### config.mk
export PLATFORM = ihp-sg13g2
export DESIGN_NAME = maniobra_seq
export DESIGN_NICKNAME = d
export VERILOG_FILES = /design/src/rtl/maniobra_seq.sv
export SDC_FILE = /design/constraint.sdc
export NUM_CORES = 1
export LEC_CHECK = 0
export BUFFER_PORTS_ARGS = -buffer_cell sg13g2_buf_2
export CAP_MARGIN = 10
export CORE_ASPECT_RATIO = 0.8
export CORE_MARGIN = 20
export CORE_UTILIZATION = 55
export DETAILED_ROUTE_END_ITERATION = 12
export PLACE_DENSITY = 0.86
export REMOVE_ABC_BUFFERS = 1
export SYNTH_ARGS = -nofsm -noshare
export SYNTH_HDL_FRONTEND = slang
export SYNTH_SLANG_ARGS = --single-unit
### constraint.sdc
create_clock -name clk -period 4.55 [get_ports clk]
set_input_delay 0.91 -clock clk [delete_from_list [all_inputs] [get_ports clk]]
set_output_delay 0.91 -clock clk [all_outputs]
set_load 0.02 [all_outputs]
### src/rtl/maniobra_seq.sv
// Timed manoeuvre sequencer feeding the wheel-direction decoder: one pending slot, reversal dead-time.
// Optional macro OBSTACLE_STOP_EN adds an obstacle input that cuts forward runs short.
module maniobra_seq #(
    parameter int CLK_HZ  = 100000000,
    parameter int DEAD_MS = 20
) (
    input  logic        clk,
    input  logic        rst,
    input  logic        cmd_valid,
    output logic        cmd_ready,
    input  logic [2:0]  cmd_move,
    input  logic [15:0] cmd_ms,
    input  logic        abort,
`ifdef OBSTACLE_STOP_EN
    input  logic        obstacle,
`endif
    output logic [2:0]  move,
    output logic        busy,
    output logic        done,
    output logic        err,
    output logic [15:0] remaining_ms
);

    localparam int TICK_DIV = CLK_HZ / 1000;
    localparam int DEAD_CYC = DEAD_MS * TICK_DIV;
    localparam int CNT_MAX  = (DEAD_CYC > TICK_DIV) ? DEAD_CYC : TICK_DIV;
    localparam int CNT_W    = $clog2(CNT_MAX + 1);
    localparam logic [CNT_W-1:0] TICK_LAST = CNT_W'(TICK_DIV - 1);
    localparam logic [CNT_W-1:0] DEAD_LAST = CNT_W'(DEAD_CYC - 1);
    localparam logic [2:0] MOVE_FWD  = 3'b000;
    localparam logic [2:0] MOVE_STOP = 3'b011;

    typedef enum logic [1:0] {IDLE, DEAD, RUN} state_t;

    state_t           state;
    logic [CNT_W-1:0] presc;
    logic             pend_valid;
    logic [2:0]       pend_move;
    logic [15:0]      pend_ms;
    logic [2:0]       cur_move;
    logic [15:0]      cur_ms;
    logic [2:0]       prev_move;
    logic             prev_valid;

    logic accept, pend_bad, pend_runnable, pend_rev;
    logic ms_tick, run_final, obstacle_hit, start_cmd;

    // Handshake: a command transfers on a clk edge where cmd_valid && cmd_ready;
    // cmd_ready depends only on the pending slot and abort, never on cmd_valid.
    assign cmd_ready = !pend_valid && !abort;
    assign accept    = cmd_valid && cmd_ready;
    assign busy      = (state != IDLE) || pend_valid;

    assign pend_bad      = pend_move[2] && pend_move[1];
    assign pend_runnable = pend_valid && !pend_bad && (pend_ms != 16'd0);
    // Codes 100/101 are the only valid codes with bit 2 set, so bit 2 marks spin/reverse.
    assign pend_rev      = prev_valid && (pend_move != MOVE_STOP) && (pend_move != prev_move)
                           && (pend_move[2] || prev_move[2]);

    assign ms_tick   = (presc == TICK_LAST);
    assign run_final = (state == RUN) && ms_tick && (remaining_ms == 16'd1);

`ifdef OBSTACLE_STOP_EN
    assign obstacle_hit = (state == RUN) && (move == MOVE_FWD) && obstacle;
`else
    assign obstacle_hit = 1'b0;
`endif

    // Invalid or zero-length commands are left for IDLE so each one gets its own done pulse.
    assign start_cmd = pend_runnable && !obstacle_hit && ((state == IDLE) || run_final);

    always_ff @(posedge clk) begin
        if (rst) begin
            state        <= IDLE;
            move         <= MOVE_STOP;
            done         <= 1'b0;
            err          <= 1'b0;
            remaining_ms <= 16'd0;
            presc        <= '0;
            pend_valid   <= 1'b0;
            pend_move    <= MOVE_STOP;
            pend_ms      <= 16'd0;
            cur_move     <= MOVE_STOP;
            cur_ms       <= 16'd0;
            prev_move    <= MOVE_STOP;
            prev_valid   <= 1'b0;
        end else if (abort) begin
            state        <= IDLE;
            move         <= MOVE_STOP;
            done         <= 1'b0;
            remaining_ms <= 16'd0;
            presc        <= '0;
            pend_valid   <= 1'b0;
        end else begin
            done <= 1'b0;
            if (accept) begin
                pend_valid <= 1'b1;
                pend_move  <= cmd_move;
                pend_ms    <= cmd_ms;
                if (!(cmd_move[2] && cmd_move[1]))
                    err <= 1'b0;
            end
            case (state)
                IDLE: begin
                    if (pend_valid && !pend_runnable) begin
                        pend_valid <= 1'b0;
                        done       <= 1'b1;
                        if (pend_bad)
                            err <= 1'b1;
                    end
                end
                DEAD: begin
                    if (presc == DEAD_LAST) begin
                        state        <= RUN;
                        move         <= cur_move;
                        remaining_ms <= cur_ms;
                        presc        <= '0;
                    end else begin
                        presc <= presc + 1'b1;
                    end
                end
                RUN: begin
                    if (obstacle_hit) begin
                        state        <= IDLE;
                        move         <= MOVE_STOP;
                        done         <= 1'b1;
                        err          <= 1'b1;
                        remaining_ms <= 16'd0;
                        presc        <= '0;
                        pend_valid   <= 1'b0;
                    end else if (ms_tick) begin
                        presc <= '0;
                        if (remaining_ms != 16'd0)
                            remaining_ms <= remaining_ms - 16'd1;
                        if (run_final) begin
                            done  <= 1'b1;
                            state <= IDLE;
                            move  <= MOVE_STOP;
                        end
                    end else begin
                        presc <= presc + 1'b1;
                    end
                end
                default: state <= IDLE;
            endcase
            // Pop overrides the IDLE/end-of-run defaults so back-to-back moves have no stop gap.
            if (start_cmd) begin
                pend_valid <= 1'b0;
                cur_move   <= pend_move;
                cur_ms     <= pend_ms;
                presc      <= '0;
                if (pend_move != MOVE_STOP) begin
                    prev_move  <= pend_move;
                    prev_valid <= 1'b1;
                end
                if (pend_rev) begin
                    state        <= DEAD;
                    move         <= MOVE_STOP;
                    remaining_ms <= 16'd0;
                end else begin
                    state        <= RUN;
                    move         <= pend_move;
                    remaining_ms <= pend_ms;
                end
            end
        end
    end

endmodule

==> run_results.csv, run 1 <==
group,metric,value,unit
run_status,status,"finished, violations left",
run_status,violations,"max-fanout violations",
timing,drv_fanout,1,
yosys,syn_area,8800,µm²
clocking,hold_buffers,0,
routing,dr.pass1.iters,4,
worst_setup_path,reg2regPathDepth,10,
clocking,post_cts_resized,0,
placement,portBuffers,45,
hold_path,min_path_type,"reg -> reg",
die,core,15500,µm²
clocking,insertion_delay,300,ps
timing,max_freq,0.464,GHz
placement,dpl.cell_count,691,
grt,gr-usage-all-layers,8.36,%
final_layout,multi_input_area,4020,µm²
power,power_frac_clock,41.0,%
routing,detail-route-antenna-nets,0,
clocking,cts_root_buf,"buf_8",
final_layout,areaGrowthSynthToFinish,18.7,%
power,p_int,0.00159,W
die,die-area,27800,µm²
yosys,synth_cells,569,
routing,drc,0,
worst_setup_path,crit_type,"in -> out",
timing,grt_setup_unrepaired,"false",
die,nWellTaps,0,
timing,hold_viol,0,
worst_setup_path,cp.required,3640,ps
routing,wirelength,17.0,mm
power,combPwrFrac,3.7,%
final_layout,drive_gt1_share,11.2,%
timing,worst_slew_pin_slew,400,ps
worst_setup_path,end_kind,"output port",
final_layout,final_area,10400,µm²
die,initial_core_util,56.9,%
die,rows,29,
die,fp.dieW,181,µm
worst_setup_path,crit_arrival,1250,ps
power,p_per_area,181,nW/µm²
final_layout,seq_area,4260,µm²
clocking,cts_setup_buffers,0,
die,die_h,153,µm
final_layout,fillers,741,
grt,grt_pass1_wl,27.0,mm
final_layout,diodes,0,
power,p_sw_share,15.8,%
clocking,cts_tree,"done",
timing,drv_slew,0,
yosys,syn_area_per_cell,15.5,µm²
yosys,synth-seq-area-share,48.4,%
grt,antenna_found_initial,0,
die,io_pins,46,
flow_run,cap_viol_max_count,0,
routing,wl_per_cell,23.7,µm
clocking,cts.sinks,87,
placement,gp_congestion,0.504,
clocking,clk_path_buf_depth,2,
timing,slew_headroom,84.0,%
placement,placed_area,9650,µm²
power,ir_drop,4.93,mV
placement,dp_hpwl,13.0,mm
clocking,cts_made_buffers,17,
grt,grt_max_degree,17,
routing,routed-wl-metal3,7.59,mm
final_layout,final_nets,733,
yosys,ys_ff_latch,87,
routing,wl_metal4,711,µm
final_layout,final_cells,717,
clocking,clk_pin_slew,30,ps
worst_setup_path,critical_path.startpoint_type,"input port",
hold_path,hold-path-cell-count,2,
yosys,synth_warnings,1,
timing,setup_tns,0,ps
worst_setup_path,path_max_fanout,6,
timing,setup_viol,0,
routing,via_count,4314,
yosys,yosysUniqueCellTypes,39,
power,leakage,374,nW
timing,finClkSkew,10.9,ps
power,power_frac_seq,55.4,%
grt,grt_overflow,0,
clocking,htreeDepth,4,
timing,fin_crit,2160,ps
grt,grt_pass1_vias,4283,
timing,fin_crit_sh,47.4,%
routing,drt_iter0_drc,359,
power,switchingPower,0.000299,W
routing,wl_metal2,8.67,mm
routing,viasPerCell,6.02,
[synthesized netlist by cell type]
cell type | count | area share (%)
nand2_1 | 102 | 8.4
dfrbpq_1 | 87 | 48
a21oi_1 | 63 | 6.5
nor2_1 | 56 | 4.6
o21ai_1 | 37 | 3.8
buf_1 | 24 | 2.0
nand3_1 | 23 | 2.4
a221oi_1 | 15 | 2.5
xor2_1 | 15 | 2.5
inv_1 | 14 | 0.87
nor3_1 | 14 | 1.4
buf_2 | 10 | 1.0
xnor2_1 | 10 | 1.6
and2_1 | 9 | 0.93
nand2b_1 | 9 | 0.93
nor2b_1 | 9 | 0.93
a21o_1 | 8 | 1.2
nand4_1 | 7 | 0.87
nor4_1 | 7 | 0.87
buf_4 | 5 | 0.82
nor3_2 | 5 | 0.93
or2_1 | 5 | 0.52
buf_8 | 4 | 1.1
a21oi_2 | 3 | 0.49
a22oi_1 | 3 | 0.37
and3_1 | 3 | 0.43
nor4_2 | 3 | 0.74
or3_1 | 3 | 0.43
and4_1 | 2 | 0.33
mux2_1 | 2 | 0.41
nand2_2 | 2 | 0.25
nand3b_1 | 2 | 0.29
or4_1 | 2 | 0.33
a21o_2 | 1 | 0.16
and2_2 | 1 | 0.12
and3_2 | 1 | 0.14
and4_2 | 1 | 0.19
nor2_2 | 1 | 0.12
tiehi | 1 | 0.082
[final cells by class]
| cell class | instances | share of cell area (%) |
|---|---|---|
| sequential | 87 | 40.8 |
| multi-input combinational | 424 | 38.5 |
| clock buffer | 17 | 7.18 |
| timing repair buffer | 79 | 6.27 |
| tie | 87 | 6.05 |
| inverter | 14 | 0.730 |
| clock inverter | 9 | 0.469 |
[critical path, stage by stage]
cell	delay (ps)
buf_2	90
nor2_1	110
buf_2	140
[path summary, 6_finish.rpt]
check	start	end	slack [ps]
worst min register to register	prev_valid	prev_valid	290
worst max register to register	presc[2]	cur_ms[15]	2550
worst max-delay path	abort	cmd_ready	2390
worst min-delay path	prev_valid	prev_valid	290
[flip-flops by register name, summed over array words and instances (netlist names)]
signal	cells
done	1
pend_valid	1
pend_ms	16
presc	21
move	3
prev_valid	1
prev_move	3
cur_ms	16
err	1
remaining_ms	16
pend_move	3
cur_move	3
state	2
[per-layer routing]
layer | track usage [%] | vias up | part of all wire [%]
Metal5 | 0 | - | 0
Metal4 | 0 | 0 | 4.2
Metal3 | 13.4 | 152 | 45
Metal2 | 20.9 | 1949 | 51
Metal1 | - | 2213 | -
[layout by cell type (no fill, tap or decap)]
cell type | Yosys | routed
a21o_1 | 8 | 8
a21o_2 | 1 | 1
a21oi_1 | 63 | 63
a21oi_2 | 3 | 3
a221oi_1 | 15 | 15
a22oi_1 | 3 | 3
and2_1 | 9 | 9
and2_2 | 1 | 1
and3_1 | 3 | 3
and3_2 | 1 | 1
and4_1 | 2 | 2
and4_2 | 1 | 1
buf_1 | 24 | 34
buf_16 | 0 | 16
buf_2 | 10 | 45
buf_8 | 4 | 1
dfrbpq_1 | 87 | 87
inv_1 | 14 | 23
mux2_1 | 2 | 2
nand2_1 | 102 | 102
nand2_2 | 2 | 2
nand2b_1 | 9 | 9
nand3_1 | 23 | 23
nand3b_1 | 2 | 2
nand4_1 | 7 | 7
nor2_1 | 56 | 56
nor2_2 | 1 | 1
nor2b_1 | 9 | 9
nor3_1 | 14 | 14
nor3_2 | 5 | 5
nor4_1 | 7 | 7
nor4_2 | 3 | 3
o21ai_1 | 37 | 37
or2_1 | 5 | 5
or3_1 | 3 | 3
or4_1 | 2 | 2
tiehi | 1 | 87
xnor2_1 | 10 | 10
xor2_1 | 15 | 15
[power groups by stage]
stage	clock network [W]	logic [W]	registers, W
final	0.000776	0.0000691	0.00105
after floorplan	0	0.0000395	0.00106
after detailed placement	0	0.0000661	0.00106
after global routing	0.000817	0.0000774	0.00105
after CTS	0.000788	0.0000670	0.00105
after global placement	0	0.0000643	0.00106
[cells by family after synthesis]
family,after synthesis,synth area share (%)
compound gates,130,15.0
xor+xnor,25,4.12
buf+inv,57,5.77
flops,87,48.4
mux,2,0.412
other cells,1,0.0825
simple gates,267,26.2
[metrics by stage]
stage	setup slack (ps)	util (%)	hold slack [ps]	total power (W)
after global routing	2370	67.5	305	0.00194
after global placement	2410	62.4	280	0.00112
after floorplan	2550	-	262	0.00109
after CTS	2400	67.5	293	0.00190
final	2390	67.5	289	0.00189
after detailed placement	2400	62.4	285	0.00112
Power figures use the tool's default switching activity.
==> run 2: changes to the inputs <==
--- a/config.mk
+++ b/config.mk
@@ -5,6 +5,7 @@
 export SDC_FILE = /design/constraint.sdc
 export NUM_CORES = 1
 export LEC_CHECK = 0
+export ABC_AREA = 1
 export BUFFER_PORTS_ARGS = -buffer_cell sg13g2_buf_2
 export CAP_MARGIN = 10
 export CORE_ASPECT_RATIO = 0.8
==> constraint.sdc (replaced) <==
create_clock -name clk -period 2.2 [get_ports clk]
set_input_delay 0.44 -clock clk [delete_from_list [all_inputs] [get_ports clk]]
set_output_delay 0.44 -clock clk [all_outputs]
set_load 0.02 [all_outputs]
==> run 2 against run 1 <==
Against the previous run: the run still ends with max-fanout violations unresolved; synthesized cell count rose by 9.3%; area after synthesis fell by 0.10%; die area barely moved; critical path depth rose by 8; clock skew fell by 6.0 ps; non-clock buffer count rose by 3; critical path type is now reg -> reg; largest power group unchanged; highest routed layer is now Metal5.
==> run_results.csv, run 2 <==
group,metric,value,unit
run_status,status,"finished, violations left",
timing,fin_crit_sh,87.9,%
die,die_h,153,µm
routing,drc,0,
worst_setup_path,path_max_fanout,8,
final_layout,fillers,756,
worst_setup_path,critical_path.startpoint_type,"register",
timing,fin_ws,266,ps
grt,use_metal4,0.535,%
die,fp.dieW,181,µm
clocking,cts.sinks,87,
worst_setup_path,cpPeakStageDelay,290,ps
grt,grt_pass1_wl,28.2,mm
clocking,clk_path_buf_depth,2,
routing,wirelength,17.3,mm
routing,via_count,4539,
timing,slew_headroom,87.3,%
die,nWellTaps,0,
final_layout,areaGrowthSynthToFinish,20.0,%
yosys,syn_area_per_cell,14.1,µm²
worst_setup_path,crit_type,"reg -> reg",
routing,viasPerCell,5.77,
grt,use_metal2,22.0,%
timing,setup_tns,0,ps
die,initial_core_util,56.8,%
worst_setup_path,cp.required,2370,ps
grt,use_metal3,13.0,%
timing,grt_setup_unrepaired,"false",
yosys,synth_most_common_cell,"nand2_1",
worst_setup_path,crit_path_top_delay_cell,"a21oi_1",
routing,drt_iter0_drc,316,
die,io_pins,46,
power,ir_drop,20.3,mV
clocking,hold_buffers,0,
final_layout,most-common-layout-cells,"nand2_1 (110), dfrbpq_1 (87), tiehi (87)",
timing,drv_fanout,1,
flow_run,cap_viol_max_count,0,
worst_setup_path,crit_arrival,2100,ps
clocking,cts_made_buffers,17,
yosys,syn_area,8790,µm²
routing,wl_per_cell,22.0,µm
final_layout,max_flop_register,"presc",
final_layout,layout_commonest_cell,"nand2_1",
die,die-area,27800,µm²
clocking,cts_setup_buffers,0,
placement,dp_hpwl,13.6,mm
routing,dr.pass1.iters,4,
timing,finClkSkew,4.90,ps
grt,grt_max_degree,17,
yosys,yosys.area.top_type,"dfrbpq_1",
die,rows,29,
run_status,violations,"max-fanout violations",
timing,hold_viol,0,
placement,gp_congestion,0.491,
die,core,15500,µm²
timing,setup_viol,0,
final_layout,final_cells,787,
timing,fin_crit,1930,ps
worst_setup_path,cp_cell_sequence,"inv_1 > nand4_1 > nor2_1 > a21oi_1 > a21oi_1 > nor2b_1 > nand2b_1 > buf_1 > nand2b_1 > nand2_1 > nor2_1",
grt,antenna_found_initial,0,
yosys,synth-seq-area-share,48.5,%
placement,dpl.cell_count,761,
hold_path,min_path_type,"reg -> reg",
yosys,synth_warnings,1,
timing,drv_slew,0,
final_layout,drive_gt1_share,10.4,%
yosys,synth_top_area_share,48.5,%
yosys,yosysUniqueCellTypes,32,
clocking,clk_pin_slew,30,ps
yosys,synth_area_leaders,"dfrbpq_1 (48%), nand2_1 (9.1%), a21oi_1 (6.5%), nor2_1 (6.3%), nand3_1 (5.5%)",
power,p_per_area,377,nW/µm²
grt,top_usage_layer,"Metal2",
final_layout,final_nets,803,
clocking,cts_tree,"done",
clocking,post_cts_resized,0,
power,leakage,368,nW
routing,detail-route-antenna-nets,0,
worst_setup_path,end_kind,"register",
clocking,htreeDepth,4,
final_layout,diodes,0,
grt,grt_pass1_vias,4513,
yosys,ys_ff_latch,87,
grt,grt_overflow,0,
clocking,insertion_delay,290,ps
yosys,synth_ff_type,"dfrbpq_1",
placement,portBuffers,45,
clocking,cts_root_buf,"buf_8",
yosys,synth_commonest_cells,"nand2_1 (110), dfrbpq_1 (87), nor2_1 (76)",
yosys,synth_cells,622,
placement,pre_cts_ws,360,ps
timing,max_freq,0.517,GHz
grt,gr-usage-all-layers,8.59,%
final_layout,largest_reg_flops,21,
timing,worst_slew_pin_slew,319,ps
run 2: layout make-up:
type	count	area (µm²)	share of cell area, %
multi-input combinational	434	3780	35.8
clock buffer	17	749	7.11
clock inverter	9	49.0	0.465
timing repair buffer	82	679	6.43
inverter	71	399	3.79
sequential	87	4260	40.4
tie	87	631	5.99
run 2: worst max-delay path, delay by kind of cell, from the launching register on:
| kind | cells | cell delay, ps |
|---|---|---|
| buffers and inverters | 2 | 290 |
| AO/OA/AOI/OAI | 2 | 480 |
| flip-flops | 1 | 190 |
| AND/OR/NAND/NOR | 7 | 870 |
run 2: worst paths after layout:
check / from / to / slack [ps] / cells past startpoint
worst max register to register: pend_ms[7] / remaining_ms[10] / 270 / 11
worst min register to register: prev_valid / prev_valid / 310 / 2
worst min-delay path: prev_valid / prev_valid / 310 / 2
worst max-delay path: pend_ms[7] / remaining_ms[10] / 270 / 11
run 2: power by group:
group / switching [W] / internal [W]
clock: 0.000508 / 0.00110
sequential: 0.0000175 / 0.00217
combinational: 0.000124 / 0.0000576
run 2: logic make-up after synthesis:
kind of cell	Yosys count	synth area share (%)
simple gates	306	28.7
compound gates	115	12.2
xor+xnor	13	2.15
other cells	1	0.0826
flops	87	48.5
buf+inv	100	8.46
run 2: layer usage:
layer / routed length (µm) / part of all wire [%]
Metal4: 937 / 5.4
Metal2: 9060 / 52
Metal3: 7270 / 42
Metal5: 16 / 0.093
run 2: metrics by stage:
| step | area (µm²) | hold slack (ps) | utilization (%) | power (W) |
|---|---|---|---|---|
| floorplan | 9070 | 268 | - | 0.00231 |
| global placement | 9750 | 289 | 63.0 | 0.00237 |
| detailed placement | 9750 | 296 | 63.0 | 0.00238 |
| CTS | 10500 | 305 | 68.2 | 0.00399 |
| global route | 10500 | 332 | 68.2 | 0.00408 |
| finish | 10500 | 308 | 68.2 | 0.00397 |
==> run 3: changes to the inputs <==
--- a/config.mk
+++ b/config.mk
@@ -12,7 +12,7 @@
 export CORE_MARGIN = 20
 export CORE_UTILIZATION = 55
 export DETAILED_ROUTE_END_ITERATION = 12
-export PLACE_DENSITY = 0.86
+export PLACE_DENSITY_LB_ADDON = 0.15
 export REMOVE_ABC_BUFFERS = 1
 export SYNTH_ARGS = -nofsm -noshare
 export SYNTH_HDL_FRONTEND = slang
==> constraint.sdc (replaced) <==
create_clock -name clk -period 2.2 [get_ports clk]
set_input_delay 0.22 -clock clk [delete_from_list [all_inputs] [get_ports clk]]
set_output_delay 0.22 -clock clk [all_outputs]
set_load 0.02 [all_outputs]
==> run 3 against run 2 <==
Against the previous run: the run still ends with max-fanout violations unresolved; setup slack better by 6.1 ps; via count fell by 4.4%; global-route usage decreased by 0.23 points; critical path depth grew 4.
==> run_results.csv, run 3 (synthesis results as in run 2) <==
group,metric,value,unit
power,p_sw_share,16.3,%
final_layout,most-common-layout-cells,"nand2_1 (110), dfrbpq_1 (87), tiehi (87)",
final_layout,drive_gt1_share,10.8,%
clocking,cts_tree,"done",
worst_setup_path,critical_path.startpoint_type,"register",
timing,grt_setup_unrepaired,"false",
routing,wl_per_cell,21.1,µm
hold_path,hold-path-cell-count,3,
final_layout,largest_reg_flops,21,
worst_setup_path,crit_arrival,2090,ps
clocking,cts_root_buf,"buf_8",
timing,slew_headroom,88.4,%
worst_setup_path,end_kind,"register",
final_layout,max_flop_register,"presc",
worst_setup_path,crit_type,"reg -> reg",
clocking,cts_made_buffers,17,
clocking,cts_setup_buffers,0,
final_layout,final_nets,804,
worst_setup_path,cp_cell_sequence,"nor2_1 > nand3_1 > nor2_1 > nand2b_1 > nor2_1 > nand3_1 > nand2_1 > nand2_2 > buf_1 > nand3_1 > nand2b_1 > buf_1 > nand2_1 > nand2_1 > nor2_1",
routing,viasPerCell,5.51,
grt,grt_overflow,0,
timing,setup_tns,0,ps
power,p_per_area,377,nW/µm²
worst_setup_path,cpPeakStageDelay,190,ps
routing,drc,0,
die,die-area,27800,µm²
worst_setup_path,path_max_fanout,8,
grt,grt_max_degree,17,
final_layout,areaGrowthSynthToFinish,20.1,%
power,combPwrFrac,4.6,%
die,die_h,153,µm
power,p_total,0.00398,W
hold_path,hold_start,"cmd_move[0]",
worst_setup_path,critPathMostFrequentCell,"nor2_1",
timing,fin_crit,1930,ps
worst_setup_path,rr_endpoint,"remaining_ms[1]",
power,switchingPower,0.000650,W
power,p_int,0.00332,W
worst_setup_path,reg2regPathDepth,15,
hold_path,min_path_type,"in -> reg",
hold_path,holdPathEnd,"pend_move[0]",
clocking,insertion_delay,300,ps
worst_setup_path,critical_path.top_delay_family,"simple AND/OR/NAND/NOR gates",
die,nWellTaps,0,
timing,max_freq,0.519,GHz
die,io_pins,46,
power,leakage,357,nW
clocking,clk_path_buf_depth,2,
grt,grt_pass1_vias,4506,
grt,use_metal4,0,%
clocking,cts.sinks,87,
worst_setup_path,rrSetupSlack,270,ps
grt,antenna_found_initial,0,
timing,fin_crit_sh,87.6,%
final_layout,diodes,0,
routing,drt_iter0_drc,211,
timing,finClkSkew,7.80,ps
placement,portBuffers,45,
die,core,15500,µm²
final_layout,layout_commonest_cell,"nand2_1",
flow_run,cap_viol_max_count,0,
placement,dp_hpwl,13.0,mm
clocking,hold_buffers,0,
routing,detail-route-antenna-nets,0,
timing,setup_viol,0,
timing,drv_fanout,1,
clocking,post_cts_resized,0,
power,power_frac_clock,40.5,%
grt,grt_pass1_wl,27.4,mm
grt,gr-usage-all-layers,8.36,%
routing,wirelength,16.6,mm
routing,dr.pass1.iters,4,
grt,use_metal3,14.0,%
timing,hold_viol,0,
worst_setup_path,crit_path_top_delay_cell,"dfrbpq_1",
clocking,clk_pin_slew,30,ps
worst_setup_path,cp.required,2360,ps
timing,worst_slew_pin_slew,290,ps
placement,gp_congestion,0.500,
routing,via_count,4341,
clocking,htreeDepth,4,
grt,use_metal2,20.2,%
timing,drv_slew,0,
die,initial_core_util,56.8,%
worst_setup_path,r2r_start,"presc[13]",
worst_setup_path,crit_buf_inv,2,
run_status,status,"finished, violations left",
die,fp.dieW,181,µm
power,power_frac_seq,54.9,%
power,ir_drop,4.68,mV
grt,top_usage_layer,"Metal2",
die,rows,29,
run_status,violations,"max-fanout violations",
==> run 3: changes by cell type in the layout (fill, tap and decap cells not counted), sizes merged <==
cell | previous run | this run
buf | 99 | 100
==> run 3: through the flow <==
step           hold slack (ps)  area [µm²]  worst slack (ps)  instances  util, %
6_report                   134       10600               272        788     68.3
3_3_place_gp               291        9760               373        762     63.1
5_1_grt                    120       10600              14.5        788     68.3
3_5_place_dp               294        9760               287        762     63.1
2_1_floorplan              268        9070               192        679        -
4_1_cts                    117       10600               266        788     68.3
==> run 3: how the worst max path moves through the flow <==
| stage | from | end | slack (ps) | cells past startpoint |
|---|---|---|---|---|
| after floorplan | state[1] | prev_move[0] | 190 | 13 |
| after global placement | remaining_ms[4] | remaining_ms[10] | 370 | 13 |
| after detailed placement | remaining_ms[4] | remaining_ms[9] | 290 | 13 |
| after CTS | remaining_ms[4] | remaining_ms[1] | 270 | 13 |
| final | presc[13] | remaining_ms[1] | 270 | 15 |
| after global routing | presc[10] | remaining_ms[3] | 10 | 16 |
==> run 3: power groups by stage <==
| stage | Sequential [W] | Combinational [W] | Clock [W] |
|---|---|---|---|
| 4_1_cts | 0.00218 | 0.000178 | 0.00164 |
| 2_1_floorplan | 0.00220 | 0.000112 | 0 |
| 5_1_grt | 0.00218 | 0.000205 | 0.00170 |
| 6_report | 0.00218 | 0.000181 | 0.00161 |
| 3_5_place_dp | 0.00220 | 0.000176 | 0 |
| 3_3_place_gp | 0.00220 | 0.000174 | 0 |
==> run 3: cell type report <==
class / instances / area (µm²)
clock inverter: 9 / 49.0
clock buffer: 17 / 749
fill: 795 / 4910
sequential: 87 / 4260
inverter: 71 / 399
tie: 87 / 631
timing repair buffer: 83 / 691
multi-input combinational: 434 / 3780
==> run 3: tightest hold or removal path: cells and delay by family <==
kind	cells	cell delay [ps]
AOI/OAI and AO/OA	2	100
buffers and inverters	1	50
==> run 3: metal layers <==
metal	part of all wire (%)	wire length (µm)
Metal3	47	7760
Metal5	0	0
Metal4	2.5	416
Metal2	51	8440
